## config.mk

```make
export PLATFORM = ihp-sg13g2
export DESIGN_NAME = alu_operand_stage
export DESIGN_NICKNAME = d
export VERILOG_FILES = /design/src/rtl/alu_operand_stage_pkg.sv /design/src/rtl/alu_operand_stage_fwd_mux.sv /design/src/rtl/alu_operand_stage.sv
export SDC_FILE = /design/constraint.sdc
export NUM_CORES = 1
export LEC_CHECK = 0
export BUFFER_PORTS_ARGS = -buffer_cell sg13g2_buf_2
export CORE_ASPECT_RATIO = 0.75
export CORE_UTILIZATION = 44
export DETAILED_ROUTE_END_ITERATION = 12
export GPL_TIMING_DRIVEN = 0
export HOLD_SLACK_MARGIN = 0.05
export PLACE_DENSITY = 0.79
export REMOVE_ABC_BUFFERS = 1
export SYNTH_ARGS = -nofsm -noshare
export SYNTH_HDL_FRONTEND = slang
export SYNTH_HIERARCHICAL = 1
export SYNTH_SLANG_ARGS = --single-unit
```

## constraint.sdc

```tcl
create_clock -name clk -period 1.1 [get_ports clk]
set_input_delay 0.11 -clock clk [delete_from_list [all_inputs] [get_ports clk]]
set_output_delay 0.11 -clock clk [all_outputs]
set_load 0.01 [all_outputs]
```

## src/rtl/alu_operand_stage_pkg.sv

```systemverilog
// Shared widths, ALU opcode encodings and forwarding-source encodings
// for the operand stage that feeds the 16-bit ALU.
package alu_operand_stage_pkg;

    localparam int DATA_W  = 16;
    localparam int RADDR_W = 2;
    localparam int OP_W    = 4;

    localparam logic [OP_W-1:0] ALU_ADD = 4'h0;
    localparam logic [OP_W-1:0] ALU_ADC = 4'h1;
    localparam logic [OP_W-1:0] ALU_SUB = 4'h2;
    localparam logic [OP_W-1:0] ALU_SBC = 4'h3;
    localparam logic [OP_W-1:0] ALU_AND = 4'h4;
    localparam logic [OP_W-1:0] ALU_OR  = 4'h5;
    localparam logic [OP_W-1:0] ALU_XOR = 4'h6;
    localparam logic [OP_W-1:0] ALU_LHI = 4'h7;

    typedef enum logic [1:0] {
        FWD_SRC_REG = 2'd0,
        FWD_SRC_EX  = 2'd1,
        FWD_SRC_WB  = 2'd2
    } fwdSrc_e;

endpackage

```

## src/rtl/alu_operand_stage_fwd_mux.sv

```systemverilog
// Picks one source operand: the retiring ALU result beats the writeback
// stage, which beats the register-file read data.
module operand_forward_mux
    import alu_operand_stage_pkg::*;
(
    input  logic [RADDR_W-1:0] src_addr_i,
    input  logic               ex_valid_i,
    input  logic [RADDR_W-1:0] ex_addr_i,
    input  logic [DATA_W-1:0]  ex_data_i,
    input  logic               wb_valid_i,
    input  logic [RADDR_W-1:0] wb_addr_i,
    input  logic [DATA_W-1:0]  wb_data_i,
    input  logic [DATA_W-1:0]  reg_data_i,
    output logic [DATA_W-1:0]  data_o
);

    fwdSrc_e fwdSel;

    always_comb begin
        fwdSel = FWD_SRC_REG;
        if (ex_valid_i && (ex_addr_i == src_addr_i)) begin
            fwdSel = FWD_SRC_EX;
        end else if (wb_valid_i && (wb_addr_i == src_addr_i)) begin
            fwdSel = FWD_SRC_WB;
        end
    end

    always_comb begin
        data_o = reg_data_i;
        case (fwdSel)
            FWD_SRC_EX: data_o = ex_data_i;
            FWD_SRC_WB: data_o = wb_data_i;
            default:    data_o = reg_data_i;
        endcase
    end

endmodule

```

## src/rtl/alu_operand_stage.sv

```systemverilog
// Registered operand stage in front of the ALU: one-deep holding register
// with valid/ready handshake, RAW forwarding and the architectural carry flag.
module alu_operand_stage
    import alu_operand_stage_pkg::*;
(
    input  logic               clk,
    input  logic               reset,
    input  logic               in_valid,
    output logic               in_ready,
    input  logic [OP_W-1:0]    in_op,
    input  logic [RADDR_W-1:0] in_rs_addr,
    input  logic [RADDR_W-1:0] in_rt_addr,
    input  logic [DATA_W-1:0]  in_rs_data,
    input  logic [DATA_W-1:0]  in_rt_data,
    input  logic [DATA_W-1:0]  in_imm,
    input  logic               in_use_imm,
    input  logic               in_use_carry,
    input  logic               in_set_carry,
    input  logic [RADDR_W-1:0] in_rd_addr,
    input  logic               in_wr_en,
    input  logic               flush,
    input  logic               wb_valid,
    input  logic [RADDR_W-1:0] wb_addr,
    input  logic [DATA_W-1:0]  wb_data,
    input  logic [DATA_W-1:0]  alu_result,
    input  logic               alu_cout,
    output logic               out_valid,
    input  logic               out_ready,
    output logic [DATA_W-1:0]  alu_input1,
    output logic [DATA_W-1:0]  alu_input2,
    output logic               alu_cin,
    output logic [OP_W-1:0]    alu_op,
    output logic [RADDR_W-1:0] out_rd_addr,
    output logic               out_wr_en,
    output logic               out_set_carry,
    output logic               carry_flag
);

    logic               outValid_q,    outValid_d;
    logic [DATA_W-1:0]  input1_q,      input1_d;
    logic [DATA_W-1:0]  input2_q,      input2_d;
    logic               cin_q,         cin_d;
    logic [OP_W-1:0]    op_q,          op_d;
    logic [RADDR_W-1:0] rdAddr_q,      rdAddr_d;
    logic               wrEn_q,        wrEn_d;
    logic               setCarry_q,    setCarry_d;
    logic               carryFlag_q,   carryFlag_d;

    logic               accept;
    logic               retire;
    logic               exFwdValid;
    logic               liveCarry;
    logic [DATA_W-1:0]  rsFwd;
    logic [DATA_W-1:0]  rtFwd;

    assign in_ready   = ~outValid_q | out_ready;
    assign accept     = in_valid & in_ready & ~flush;
    assign retire     = outValid_q & out_ready & ~flush;
    assign exFwdValid = retire & wrEn_q;
    // A retiring carry-setter hands its Cout straight to the incoming ADC/SBC.
    assign liveCarry  = (retire & setCarry_q) ? alu_cout : carryFlag_q;

    operand_forward_mux rsMux (
        .src_addr_i (in_rs_addr),
        .ex_valid_i (exFwdValid),
        .ex_addr_i  (rdAddr_q),
        .ex_data_i  (alu_result),
        .wb_valid_i (wb_valid),
        .wb_addr_i  (wb_addr),
        .wb_data_i  (wb_data),
        .reg_data_i (in_rs_data),
        .data_o     (rsFwd)
    );

    operand_forward_mux rtMux (
        .src_addr_i (in_rt_addr),
        .ex_valid_i (exFwdValid),
        .ex_addr_i  (rdAddr_q),
        .ex_data_i  (alu_result),
        .wb_valid_i (wb_valid),
        .wb_addr_i  (wb_addr),
        .wb_data_i  (wb_data),
        .reg_data_i (in_rt_data),
        .data_o     (rtFwd)
    );

    always_comb begin
        outValid_d  = outValid_q;
        input1_d    = input1_q;
        input2_d    = input2_q;
        cin_d       = cin_q;
        op_d        = op_q;
        rdAddr_d    = rdAddr_q;
        wrEn_d      = wrEn_q;
        setCarry_d  = setCarry_q;
        carryFlag_d = carryFlag_q;

        if (accept) begin
            outValid_d = 1'b1;
            input1_d   = rsFwd;
            input2_d   = in_use_imm ? in_imm : rtFwd;
            cin_d      = in_use_carry & liveCarry;
            op_d       = in_op;
            rdAddr_d   = in_rd_addr;
            wrEn_d     = in_wr_en;
            setCarry_d = in_set_carry;
        end else if (retire || flush) begin
            outValid_d = 1'b0;
        end

        if (retire && setCarry_q) begin
            carryFlag_d = alu_cout;
        end
    end

    always_ff @(posedge clk or posedge reset) begin
        if (reset) begin
            outValid_q  <= 1'b0;
            input1_q    <= '0;
            input2_q    <= '0;
            cin_q       <= 1'b0;
            op_q        <= '0;
            rdAddr_q    <= '0;
            wrEn_q      <= 1'b0;
            setCarry_q  <= 1'b0;
            carryFlag_q <= 1'b0;
        end else begin
            outValid_q  <= outValid_d;
            input1_q    <= input1_d;
            input2_q    <= input2_d;
            cin_q       <= cin_d;
            op_q        <= op_d;
            rdAddr_q    <= rdAddr_d;
            wrEn_q      <= wrEn_d;
            setCarry_q  <= setCarry_d;
            carryFlag_q <= carryFlag_d;
        end
    end

    assign out_valid     = outValid_q;
    assign alu_input1    = input1_q;
    assign alu_input2    = input2_q;
    assign alu_cin       = cin_q;
    assign alu_op        = op_q;
    assign out_rd_addr   = rdAddr_q;
    assign out_wr_en     = wrEn_q;
    assign out_set_carry = setCarry_q;
    assign carry_flag    = carryFlag_q;

endmodule

```

==> results.yml, run 1 <==
synth:
  synth_area_per_cell_um2: 20.39
  yosysSeqAreaShare: 0.4340
  syn_area_mm2: 0.004854
  synth_area_leaders: "dfrbpq_1 43%, mux2_1 33%, a21oi_1 6.2%"
  syn_inst: 238
  yosysWarnings: 5
  synth_top_cell_area_share: 0.4340
  ys_ff_latch: 43
  synth_most_common_cell: "mux2_1"
  synth-main-ff-cell: "dfrbpq_1"
  ys_types: 19
  synth_common_cells: "89 x mux2_1, 43 x dfrbpq_1, 33 x a21oi_1, 17 x nor2b_1, 16 x nor2_1"
  synth_top_cell_by_area: "dfrbpq_1"
detailed_routing:
  drt_iter0_markers: 82
  drc: 0
  wl_metal2_um: 6691
  routedWlPerCell_um: 31.13
  dr_wl_metal4_um: 52
  wl_um: 13010
  via_per_inst: 5.591
  ant_nets: 0
  route.vias.total: 2337
  wl_metal3_um: 6267
  dr.pass1.iters: 4
floorplanning:
  core-area_mm2: 0.01052
  io_pins: 147
  num_tap_cells: 0
  die_y_um: 126.0
  die_area_mm2: 0.01968
  core.rowCount: 23
  fp.dieW_um: 156.3
  start_util: 0.4615
min_path:
  min_path_type: "input port to flip-flop"
grt:
  grt_max_degree: 9
  metal4_usage: 0
  grt_usage: 0.08789
  grt_overflow: 0
  grt_pass1_wl_um: 18880
  grt.metal2_usage: 0.2009
  grt-busiest-layer: "Metal2"
  grtUsagemetal3: 0.1550
  antenna_found_initial: 0
  grt_pass1_vias: 2663
sta:
  setup_slack_ns: -0.06406
  drv_fanout: 0
  skew_ns: 0.005219
  fmax_mhz: 859.1
  fin_crit_ns: 1.164
  worst_pin_slew_ns: 0.2895
  rsz0062_at_grt: "true"
  setup_viol: 20
  relSlewSlack: 0.8845
  slew_viol_final: 0
  fin_crit_sh: 1.058
  finalHoldViolations: 0
cts:
  cts_tree: "built"
  htreeDepth: 3
  path_clk_slew_ns: 0.04
  insertion_delay_ns: 0.23
  cts_buffers: 9
  cts_root_buf: "buf_4"
  clockBufferDepth: 2
  cts.sinks: 43
finish:
  final-seq-area_mm2: 0.002112
  diodes: 0
  stdcell_area_mm2: 0.006659
  drive_gt1_frac: 0.4522
  multi_input_area_mm2: 0.002475
  fill_cells: 529
  nets: 518
  syn2layout_area_growth_pct: 37.20
critical_path:
  r2r-end: "alu_input2[10]$_DFFE_PP0P_"
  crit_arrival_ns: 1.27
  critPathKind: "flip-flop to flip-flop"
  crit_required_ns: 1.20
  crit_start: "out_valid$_DFFE_PP0P_"
  r2r_start: "out_valid$_DFFE_PP0P_"
  crit_end: "alu_input2[10]$_DFFE_PP0P_"
  critPathLaunchType: "flip-flop"
  endpoint_kind: "flip-flop"
  path_max_fanout: 8
  reg2reg_depth: 8
  reg2reg_setup_slack_ns: -0.06
pwr:
  peakVddDrop_mv: 15.03
  p_leak_nw: 296.1
  p_per_area_mw_per_mm2: 627.8
outcome:
  outcome: "complete, but fails checks"
  failed_checks: "setup timing"
job:
  max_cap_violations: 0
placed_design:
  pre_cts_slack_ns: -0.4915
  dp_hpwl_um: 10550
  place.gp.congestion: 0.5867
  io_buffers: 146
  placed_area_mm2: 0.006069
## layer usage
layer,part of all wire,vias to the layer above
Metal1,-,1233
Metal2,0.51,1090
Metal3,0.48,14
Metal4,0.0040,0
Metal5,0,-
## stage by stage
stage | std cells | utilization | TNS (ns) | hold WS (ns) | power (mW)
5_1_grt | 418 | 0.6332 | -1.955 | 0.05117 | 4.356
3_5_place_dp | 394 | 0.5771 | -10.59 | 0.2437 | 3.473
3_3_place_gp | 365 | 0.5571 | -43.58 | 0.2314 | 3.442
2_1_floorplan | 219 | - | -14.39 | 0.1627 | 2.997
4_1_cts | 415 | 0.6158 | -0.3700 | 0.05325 | 4.167
6_report | 418 | 0.6332 | -0.6576 | 0.06855 | 4.180
## logic make-up (layout without fill, tap and decap cells)
kind of cell | count (synthesis) | count (layout) | synth area share
multiplexers | 89 | 89 | 0.3327
AO/OA/AOI/OAI | 34 | 34 | 0.06430
buffers and inverters | 22 | 202 | 0.06916
AND/OR/NAND/NOR | 42 | 42 | 0.07589
flip-flops | 43 | 43 | 0.4340
XOR/XNOR | 8 | 8 | 0.02393
## cell type report
cell class	instances	share of cell area
clock buffers	9	0.01962
clock inverters	5	0.004087
inverters	3	0.002452
multi-input cells	173	0.3717
flip-flops and latches	43	0.3172
repair buffers	185	0.2850
## layout by cell type (no fill, tap or decap), drive strengths merged, types with 3 or more instances in the layout
cell type,Yosys,routed
buf,19,191
mux2,89,89
dfrbpq,43,43
a21oi,33,33
nor2b,17,17
nor2,16,16
inv,3,8
xnor2,8,8
nand3,4,4
dlygate4sd3,0,3
## sequential cells by signal (all words and copies together) (netlist names)
name           flops
out_valid          1
alu_input2        16
alu_op             4
out_wr_en          1
out_set_carry      1
alu_input1        16
out_rd_addr        2
carry_flag         1
alu_cin            1
## critical path, stage by stage, from the launching register on
cell	delay, ns
dfrbpq_2	0.21
and4_1	0.18
nand3_1	0.08
buf_4	0.12
buf_16	0.09
mux2_1	0.13
nor2b_1	0.09
a21oi_1	0.05
a21oi_1	0.09
## where the power goes
part	total, mW	internal [mW]	switching, mW
Combinational	0.974	0.572	0.402
Clock	0.670	0.314	0.356
Sequential	2.54	2.44	0.101
## worst min path at each step
stage | start | to | slack [ns] | depth (start not counted)
global route | in_op[0] | alu_op[0]$_DFFE_PP0P_ | 0.05 | 2
floorplan | flush | out_valid$_DFFE_PP0P_ | 0.16 | 1
CTS | in_op[3] | alu_op[3]$_DFFE_PP0P_ | 0.05 | 2
detailed placement | flush | out_valid$_DFFE_PP0P_ | 0.24 | 2
global placement | flush | out_valid$_DFFE_PP0P_ | 0.23 | 2
finish | in_rd_addr[1] | out_rd_addr[1]$_DFFE_PP0P_ | 0.07 | 2
## timing repair
item	in CTS	in global routing
setup endpoints to repair	40	40
pin swaps	10	6
setup buffers	5	3
hold buffers	2	1
resized for setup	32	23
hold endpoints to repair	1	1
Note: power is estimated with default switching activity, not from simulation.
==> inputs of run 2 (changes only) <==
--- a/config.mk
+++ b/config.mk
@@ -5,14 +5,14 @@
 export SDC_FILE = /design/constraint.sdc
 export NUM_CORES = 1
 export LEC_CHECK = 0
+export ABC_AREA = 1
 export BUFFER_PORTS_ARGS = -buffer_cell sg13g2_buf_2
 export CORE_ASPECT_RATIO = 0.75
 export CORE_UTILIZATION = 44
 export DETAILED_ROUTE_END_ITERATION = 12
 export GPL_TIMING_DRIVEN = 0
 export HOLD_SLACK_MARGIN = 0.05
-export PLACE_DENSITY = 0.79
-export REMOVE_ABC_BUFFERS = 1
+export PLACE_DENSITY = 0.78
 export SYNTH_ARGS = -nofsm -noshare
 export SYNTH_HDL_FRONTEND = slang
 export SYNTH_HIERARCHICAL = 1
==> run 2 against run 1 <==
The run still ends with setup timing unresolved. Final cell count rose by 33%. Count of clock-buffer cells in the layout rose by 2. Flip-flop and latch count unchanged. Power up 5.2%. Cell area grew 16%. Critical path type unchanged. Largest cell class is now buffers.
==> results.yml, run 2 <==
outcome:
  outcome: "complete, but fails checks"
  failed_checks: "setup timing"
pwr:
  p_per_area_mw_per_mm2: 571.5
  peakVddDrop_mv: 10.35
  p_clk_frac: 0.166
  p_sw_frac: 0.2360
  seq_power_share: 0.584
  power.switching_mw: 1.038
  p_int_mw: 3.358
  p_leak_nw: 297.2
  total_power_mw: 4.396
  pwr-share-comb: 0.250
critical_path:
  crit_arrival_ns: 1.44
  cp_top_family: "simple AND/OR/NAND/NOR gates"
  crit_required_ns: 1.21
  critPathLaunchType: "flip-flop"
  crit_start: "out_valid$_DFFE_PP0P_"
  r2r_start: "out_valid$_DFFE_PP0P_"
  endpoint_kind: "flip-flop"
  cp_slowest_cell: "dfrbpq_2"
  path_cells: "nand2_2 -> nor2b_2 -> and2_2 -> inv_2 -> a21oi_2 -> nand3_1 -> buf_4 -> buf_8 -> buf_8 -> nand3_1 -> nand3_1 -> o21ai_1 -> o21ai_1"
  slowest_delay_ns: 0.19
  critPathKind: "flip-flop to flip-flop"
  crit_buf_inv: 4
  cpMostUsedCell: "nand3_1"
  path_max_fanout: 4
finish:
  syn2layout_area_growth_pct: 48.98
  multi_input_area_mm2: 0.002573
  drive_gt1_frac: 0.4104
  fill_cells: 549
  final_common_cell: "buf_2"
  stdcell_area_mm2: 0.007693
  final_cell_mix: "161 x buf_2, 134 x nand3_1, 42 x dfrbpq_1"
  final-seq-area_mm2: 0.002108
  nets: 656
  diodes: 0
detailed_routing:
  ant_nets: 0
  wl_metal2_um: 8064
  wl_um: 17330
  dr.pass1.iters: 4
  dr_wl_metal4_um: 688
  wl_metal3_um: 8577
  drt_iter0_markers: 265
  route.vias.total: 3299
  drc: 0
  via_per_inst: 5.912
  routedWlPerCell_um: 31.06
sta:
  fmax_mhz: 755.4
  rsz0062_at_grt: "true"
  relSlewSlack: 0.8984
  setup_viol: 32
  fin_crit_ns: 1.324
  finalHoldViolations: 0
  setup_slack_ns: -0.2238
  fin_crit_sh: 1.203
  slew_viol_final: 0
  drv_fanout: 0
  skew_ns: 0.009787
  finalSetupTns_ns: -5.870
  worst_pin_slew_ns: 0.2547
synth:
  syn_nets: 441
  ys_types: 19
  yosysSeqAreaShare: 0.4079
  synth_most_common_cell: "nand3_1"
  synth_common_cells: "134 x nand3_1, 43 x dfrbpq_1, 32 x o21ai_1, 24 x mux2_1, 20 x nand2b_1"
  ys_ff_latch: 43
  synth_area_leaders: "dfrbpq_1 41%, nand3_1 24%, mux2_1 8.4%"
  synth_mux_area_frac: 0.08433
  synth_top_cell_by_area: "dfrbpq_1"
  synthXorXnorAreaFrac: 0.01124
  synth-compound-area-share: 0.06500
  synth-main-ff-cell: "dfrbpq_1"
  synth_top_cell_area_share: 0.4079
  syn_area_mm2: 0.005164
  syn_inst: 338
  synth_comb_area_leader: "simple AND/OR/NAND/NOR gates"
  yosysWarnings: 5
  synth_area_per_cell_um2: 15.28
  yosys.area_share.simple: 0.3324
cts:
  cts.sinks: 43
  cts_buffers: 9
  insertion_delay_ns: 0.24
  cts_tree: "built"
  htreeDepth: 3
  cts_root_buf: "buf_4"
  clockBufferDepth: 2
  path_clk_slew_ns: 0.04
floorplanning:
  io_pins: 147
  num_tap_cells: 0
  core-area_mm2: 0.01132
  die_y_um: 128.8
  die_area_mm2: 0.02062
  core.rowCount: 24
  start_util: 0.4561
  fp.dieW_um: 160.1
min_path:
  hp-start: "in_op[1]"
  min_path_type: "input port to flip-flop"
grt:
  metal4_usage: 0.001157
  antenna_found_initial: 0
  grtUsagemetal3: 0.1976
  grt_usage: 0.1127
  grt-busiest-layer: "Metal2"
  grt_pass1_wl_um: 25320
  grt_max_degree: 9
  grt_overflow: 0
  grt.metal2_usage: 0.2605
  grt_pass1_vias: 3480
placed_design:
  place.gp.congestion: 0.6041
  placed_area_mm2: 0.006744
  dp_hpwl_um: 14220
  io_buffers: 145
job:
  max_cap_violations: 0
## run 2: timing repair
item	in CTS	in global routing
gates resized for setup	51	13
endpoints found under the setup margin	32	38
hold endpoints to repair	1	7
gates cloned	0	0
hold buffers	1	7
pin swaps	33	21
setup buffers	25	4
## run 2: path summary, 6_finish.rpt
kind | end | slack, ns | cells past startpoint
setup / recovery | alu_input2[10]$_DFFE_PP0P_ | -0.22 | 13
hold / removal | alu_op[1]$_DFFE_PP0P_ | 0.07 | 2
setup reg to reg | alu_input2[10]$_DFFE_PP0P_ | -0.22 | 13
hold reg to reg | alu_input2[11]$_DFFE_PP0P_ | 0.29 | 2
max in group asynchronous | out_rd_addr[1]$_DFFE_PP0P_ | 0.42 | 4
min in group asynchronous | alu_input2[14]$_DFFE_PP0P_ | 0.28 | 3
## run 2: kinds of logic after synthesis
group                  count (synthesis)
XOR/XNOR                               4
multiplexers                          24
AO/OA/AOI/OAI                         37
buffers and inverters                 42
flip-flops                            43
AND/OR/NAND/NOR                      188
## run 2: power by group through the flow
stage / logic (mW) / clock network, mW / registers (mW)
6_report: 1.10 / 0.731 / 2.57
2_1_floorplan: 0.445 / 0 / 2.63
3_3_place_gp: 0.952 / 0 / 2.58
5_1_grt: 1.19 / 0.804 / 2.58
3_5_place_dp: 1.02 / 0 / 2.59
4_1_cts: 1.07 / 0.740 / 2.56
## run 2: metal layers
metal   part of all wire  up-vias
Metal1                 -     1658
Metal2              0.47     1526
Metal4             0.040        0
Metal5                 0        -
Metal3              0.49      115
## run 2: through the flow
| stage | worst slack, ns | hold WS, ns | util | instances |
|---|---|---|---|---|
| 2_1_floorplan | -0.06977 | 0.1627 | - | 338 |
| 3_3_place_gp | -0.3281 | 0.2433 | 0.5764 | 483 |
| 3_5_place_dp | -0.4268 | 0.2433 | 0.5957 | 513 |
| 4_1_cts | -0.2063 | 0.05356 | 0.6620 | 555 |
| 5_1_grt | -0.3471 | 0.05178 | 0.6795 | 558 |
| 6_report | -0.2238 | 0.07328 | 0.6795 | 558 |
## run 2: final cells by class
class                   instances  share of cell area
repair buffers                204              0.2941
flip-flops and latches         43              0.2741
inverters                      12            0.008962
multi-input cells             253              0.3344
clock buffers                  11             0.01887
plain buffers                  30             0.06604
clock inverters                 5            0.003538
## run 2: worst reg2reg max path, delay by kind of cell, from the launching register on
kind	cells	stage delay, ns
and+or+nand+nor	6	0.47
DFF	1	0.19
buffers and inverters	4	0.29
AOI/OAI and AO/OA	3	0.25
==> inputs of run 3 (changes only) <==
--- a/config.mk
+++ b/config.mk
@@ -9,10 +9,12 @@
 export BUFFER_PORTS_ARGS = -buffer_cell sg13g2_buf_2
 export CORE_ASPECT_RATIO = 0.75
 export CORE_UTILIZATION = 44
+export CTS_CLUSTER_DIAMETER = 200
 export DETAILED_ROUTE_END_ITERATION = 12
 export GPL_TIMING_DRIVEN = 0
 export HOLD_SLACK_MARGIN = 0.05
 export PLACE_DENSITY = 0.78
+export SKIP_LAST_GASP = 1
 export SYNTH_ARGS = -nofsm -noshare
 export SYNTH_HDL_FRONTEND = slang
 export SYNTH_HIERARCHICAL = 1
==> run 3 against run 2 <==
The run still ends with setup timing unresolved. Sequential share of layout area grew 0.36 points. Wire length shrank 0.39%. Cell area shrank 1.3%.
==> results.yml, run 3 (synthesis gave the netlist of run 2 again) <==
outcome:
  outcome: "complete, but fails checks"
  failed_checks: "setup timing"
cts:
  cts_tree: "built"
  clockBufferDepth: 2
  path_clk_slew_ns: 0.05
  insertion_delay_ns: 0.25
  cts_root_buf: "buf_4"
  cts_buffers: 9
  cts.sinks: 43
  htreeDepth: 3
floorplanning:
  io_pins: 147
  die_area_mm2: 0.02062
  core.rowCount: 24
  start_util: 0.4561
  fp.dieW_um: 160.1
  die_y_um: 128.8
  core-area_mm2: 0.01132
  num_tap_cells: 0
critical_path:
  reg2reg_depth: 14
  reg2reg_setup_slack_ns: -0.27
  path_max_fanout: 4
  r2r_start: "out_valid$_DFFE_PP0P_"
  crit_start: "out_valid$_DFFE_PP0P_"
  endpoint_kind: "flip-flop"
  critPathKind: "flip-flop to flip-flop"
  r2r-end: "alu_input2[10]$_DFFE_PP0P_"
  crit_arrival_ns: 1.49
  critPathLaunchType: "flip-flop"
  crit_end: "alu_input2[10]$_DFFE_PP0P_"
  crit_required_ns: 1.22
finish:
  fin_util: 0.6707
  final_common_cell: "buf_2"
  final_cell_mix: "161 x buf_2, 134 x nand3_1, 42 x dfrbpq_1"
  nets: 655
  stdcell_count: 557
  stdcell_area_mm2: 0.007593
  diodes: 0
  syn2layout_area_growth_pct: 47.05
  drive_gt1_frac: 0.4039
pwr:
  total_power_mw: 4.387
  pwr-share-comb: 0.247
  p_clk_frac: 0.169
  p_per_area_mw_per_mm2: 577.7
  p_int_mw: 3.349
  peakVddDrop_mv: 10.88
  seq_power_share: 0.585
  p_sw_frac: 0.2366
  p_leak_nw: 299.6
  power.switching_mw: 1.038
sta:
  drv_fanout: 0
  slew_viol_final: 0
  relSlewSlack: 0.8901
  whs_ns: 0.06856
  skew_ns: 0.008339
  setup_slack_ns: -0.2688
  setup_viol: 32
  fin_crit_ns: 1.369
  worst_pin_slew_ns: 0.2756
  rsz0062_at_grt: "true"
  fmax_mhz: 730.5
  fin_crit_sh: 1.244
  finalSetupTns_ns: -7.338
  finalHoldViolations: 0
placed_design:
  dp_hpwl_um: 14220
  place.gp.congestion: 0.6041
  pre_cts_slack_ns: -0.4268
  placed_area_mm2: 0.006744
  io_buffers: 145
  placed_cells: 513
detailed_routing:
  routedWlPerCell_um: 30.99
  dr.pass1.iters: 4
  drc: 0
  ant_nets: 0
  wl_um: 17260
  via_per_inst: 5.837
  route.vias.total: 3251
  drt_iter0_markers: 217
grt:
  grt_pass1_vias: 3485
  grt_max_degree: 9
  antenna_found_initial: 0
  grt_usage: 0.1119
  grt_pass1_wl_um: 25120
  grt_overflow: 0
job:
  max_cap_violations: 0
min_path:
  min_path_type: "input port to flip-flop"
[run 3: cell types whose count changed in the layout (fill, tap and decap cells not counted), sizes merged]
cell and change:
buf -1
[run 3: power by group through the flow]
stage	sequential [mW]	combinational, mW	clock [mW]
final	2.56	1.08	0.739
after global routing	2.58	1.17	0.804
after CTS	2.56	1.07	0.740
after detailed placement	2.59	1.02	0
after global placement	2.58	0.952	0
after floorplan	2.63	0.445	0
[run 3: timing repair]
| item | in CTS | in global routing |
|---|---|---|
| endpoints found under the hold margin | 1 | 7 |
| setup buffers | 25 | 2 |
| gates resized for setup | 46 | 7 |
| cloned | 0 | 0 |
| hold buffers | 1 | 7 |
| setup endpoints to repair | 32 | 41 |
| pin swaps | 30 | 22 |
[run 3: worst min path at each step]
stage,from,end,depth (start not counted)
after global placement,flush,out_valid$_DFFE_PP0P_,2
after detailed placement,flush,out_valid$_DFFE_PP0P_,2
after global routing,in_op[1],alu_op[1]$_DFFE_PP0P_,2
after CTS,in_rd_addr[0],out_rd_addr[0]$_DFFE_PP0P_,2
after floorplan,flush,out_valid$_DFFE_PP0P_,1
final,in_op[1],alu_op[1]$_DFFE_PP0P_,2
[run 3: metal layers]
| metal | wire length, um | track usage | vias to the layer above |
|---|---|---|---|
| Metal1 | - | - | 1655 |
| Metal2 | 8072 | 0.2579 | 1479 |
| Metal3 | 8603 | 0.1971 | 114 |
| Metal4 | 569 | 0.0009253 | 3 |
| Metal5 | 16 | 0 | - |
[run 3: final cells by class]
cell class                 instances  area [um2]
clock buffer                      11       145.2
sequential                        43        2108
fill                             561        3729
timing repair buffer             203        2170
multi-input combinational        253        2566
inverter                          12       68.95
buffer                            30       508.0
clock inverter                     5       27.22
[run 3: worst max-delay path, stage by stage, from the launching register on]
cell,delay [ns]
dfrbpq_2,0.19
nand2_2,0.05
nor2b_2,0.06
buf_1,0.07
and2_2,0.12
inv_2,0.03
a21oi_2,0.06
nand3_1,0.08
buf_4,0.11
buf_8,0.08
buf_8,0.07
nand3_1,0.04
nand3_1,0.10
o21ai_1,0.11
o21ai_1,0.07
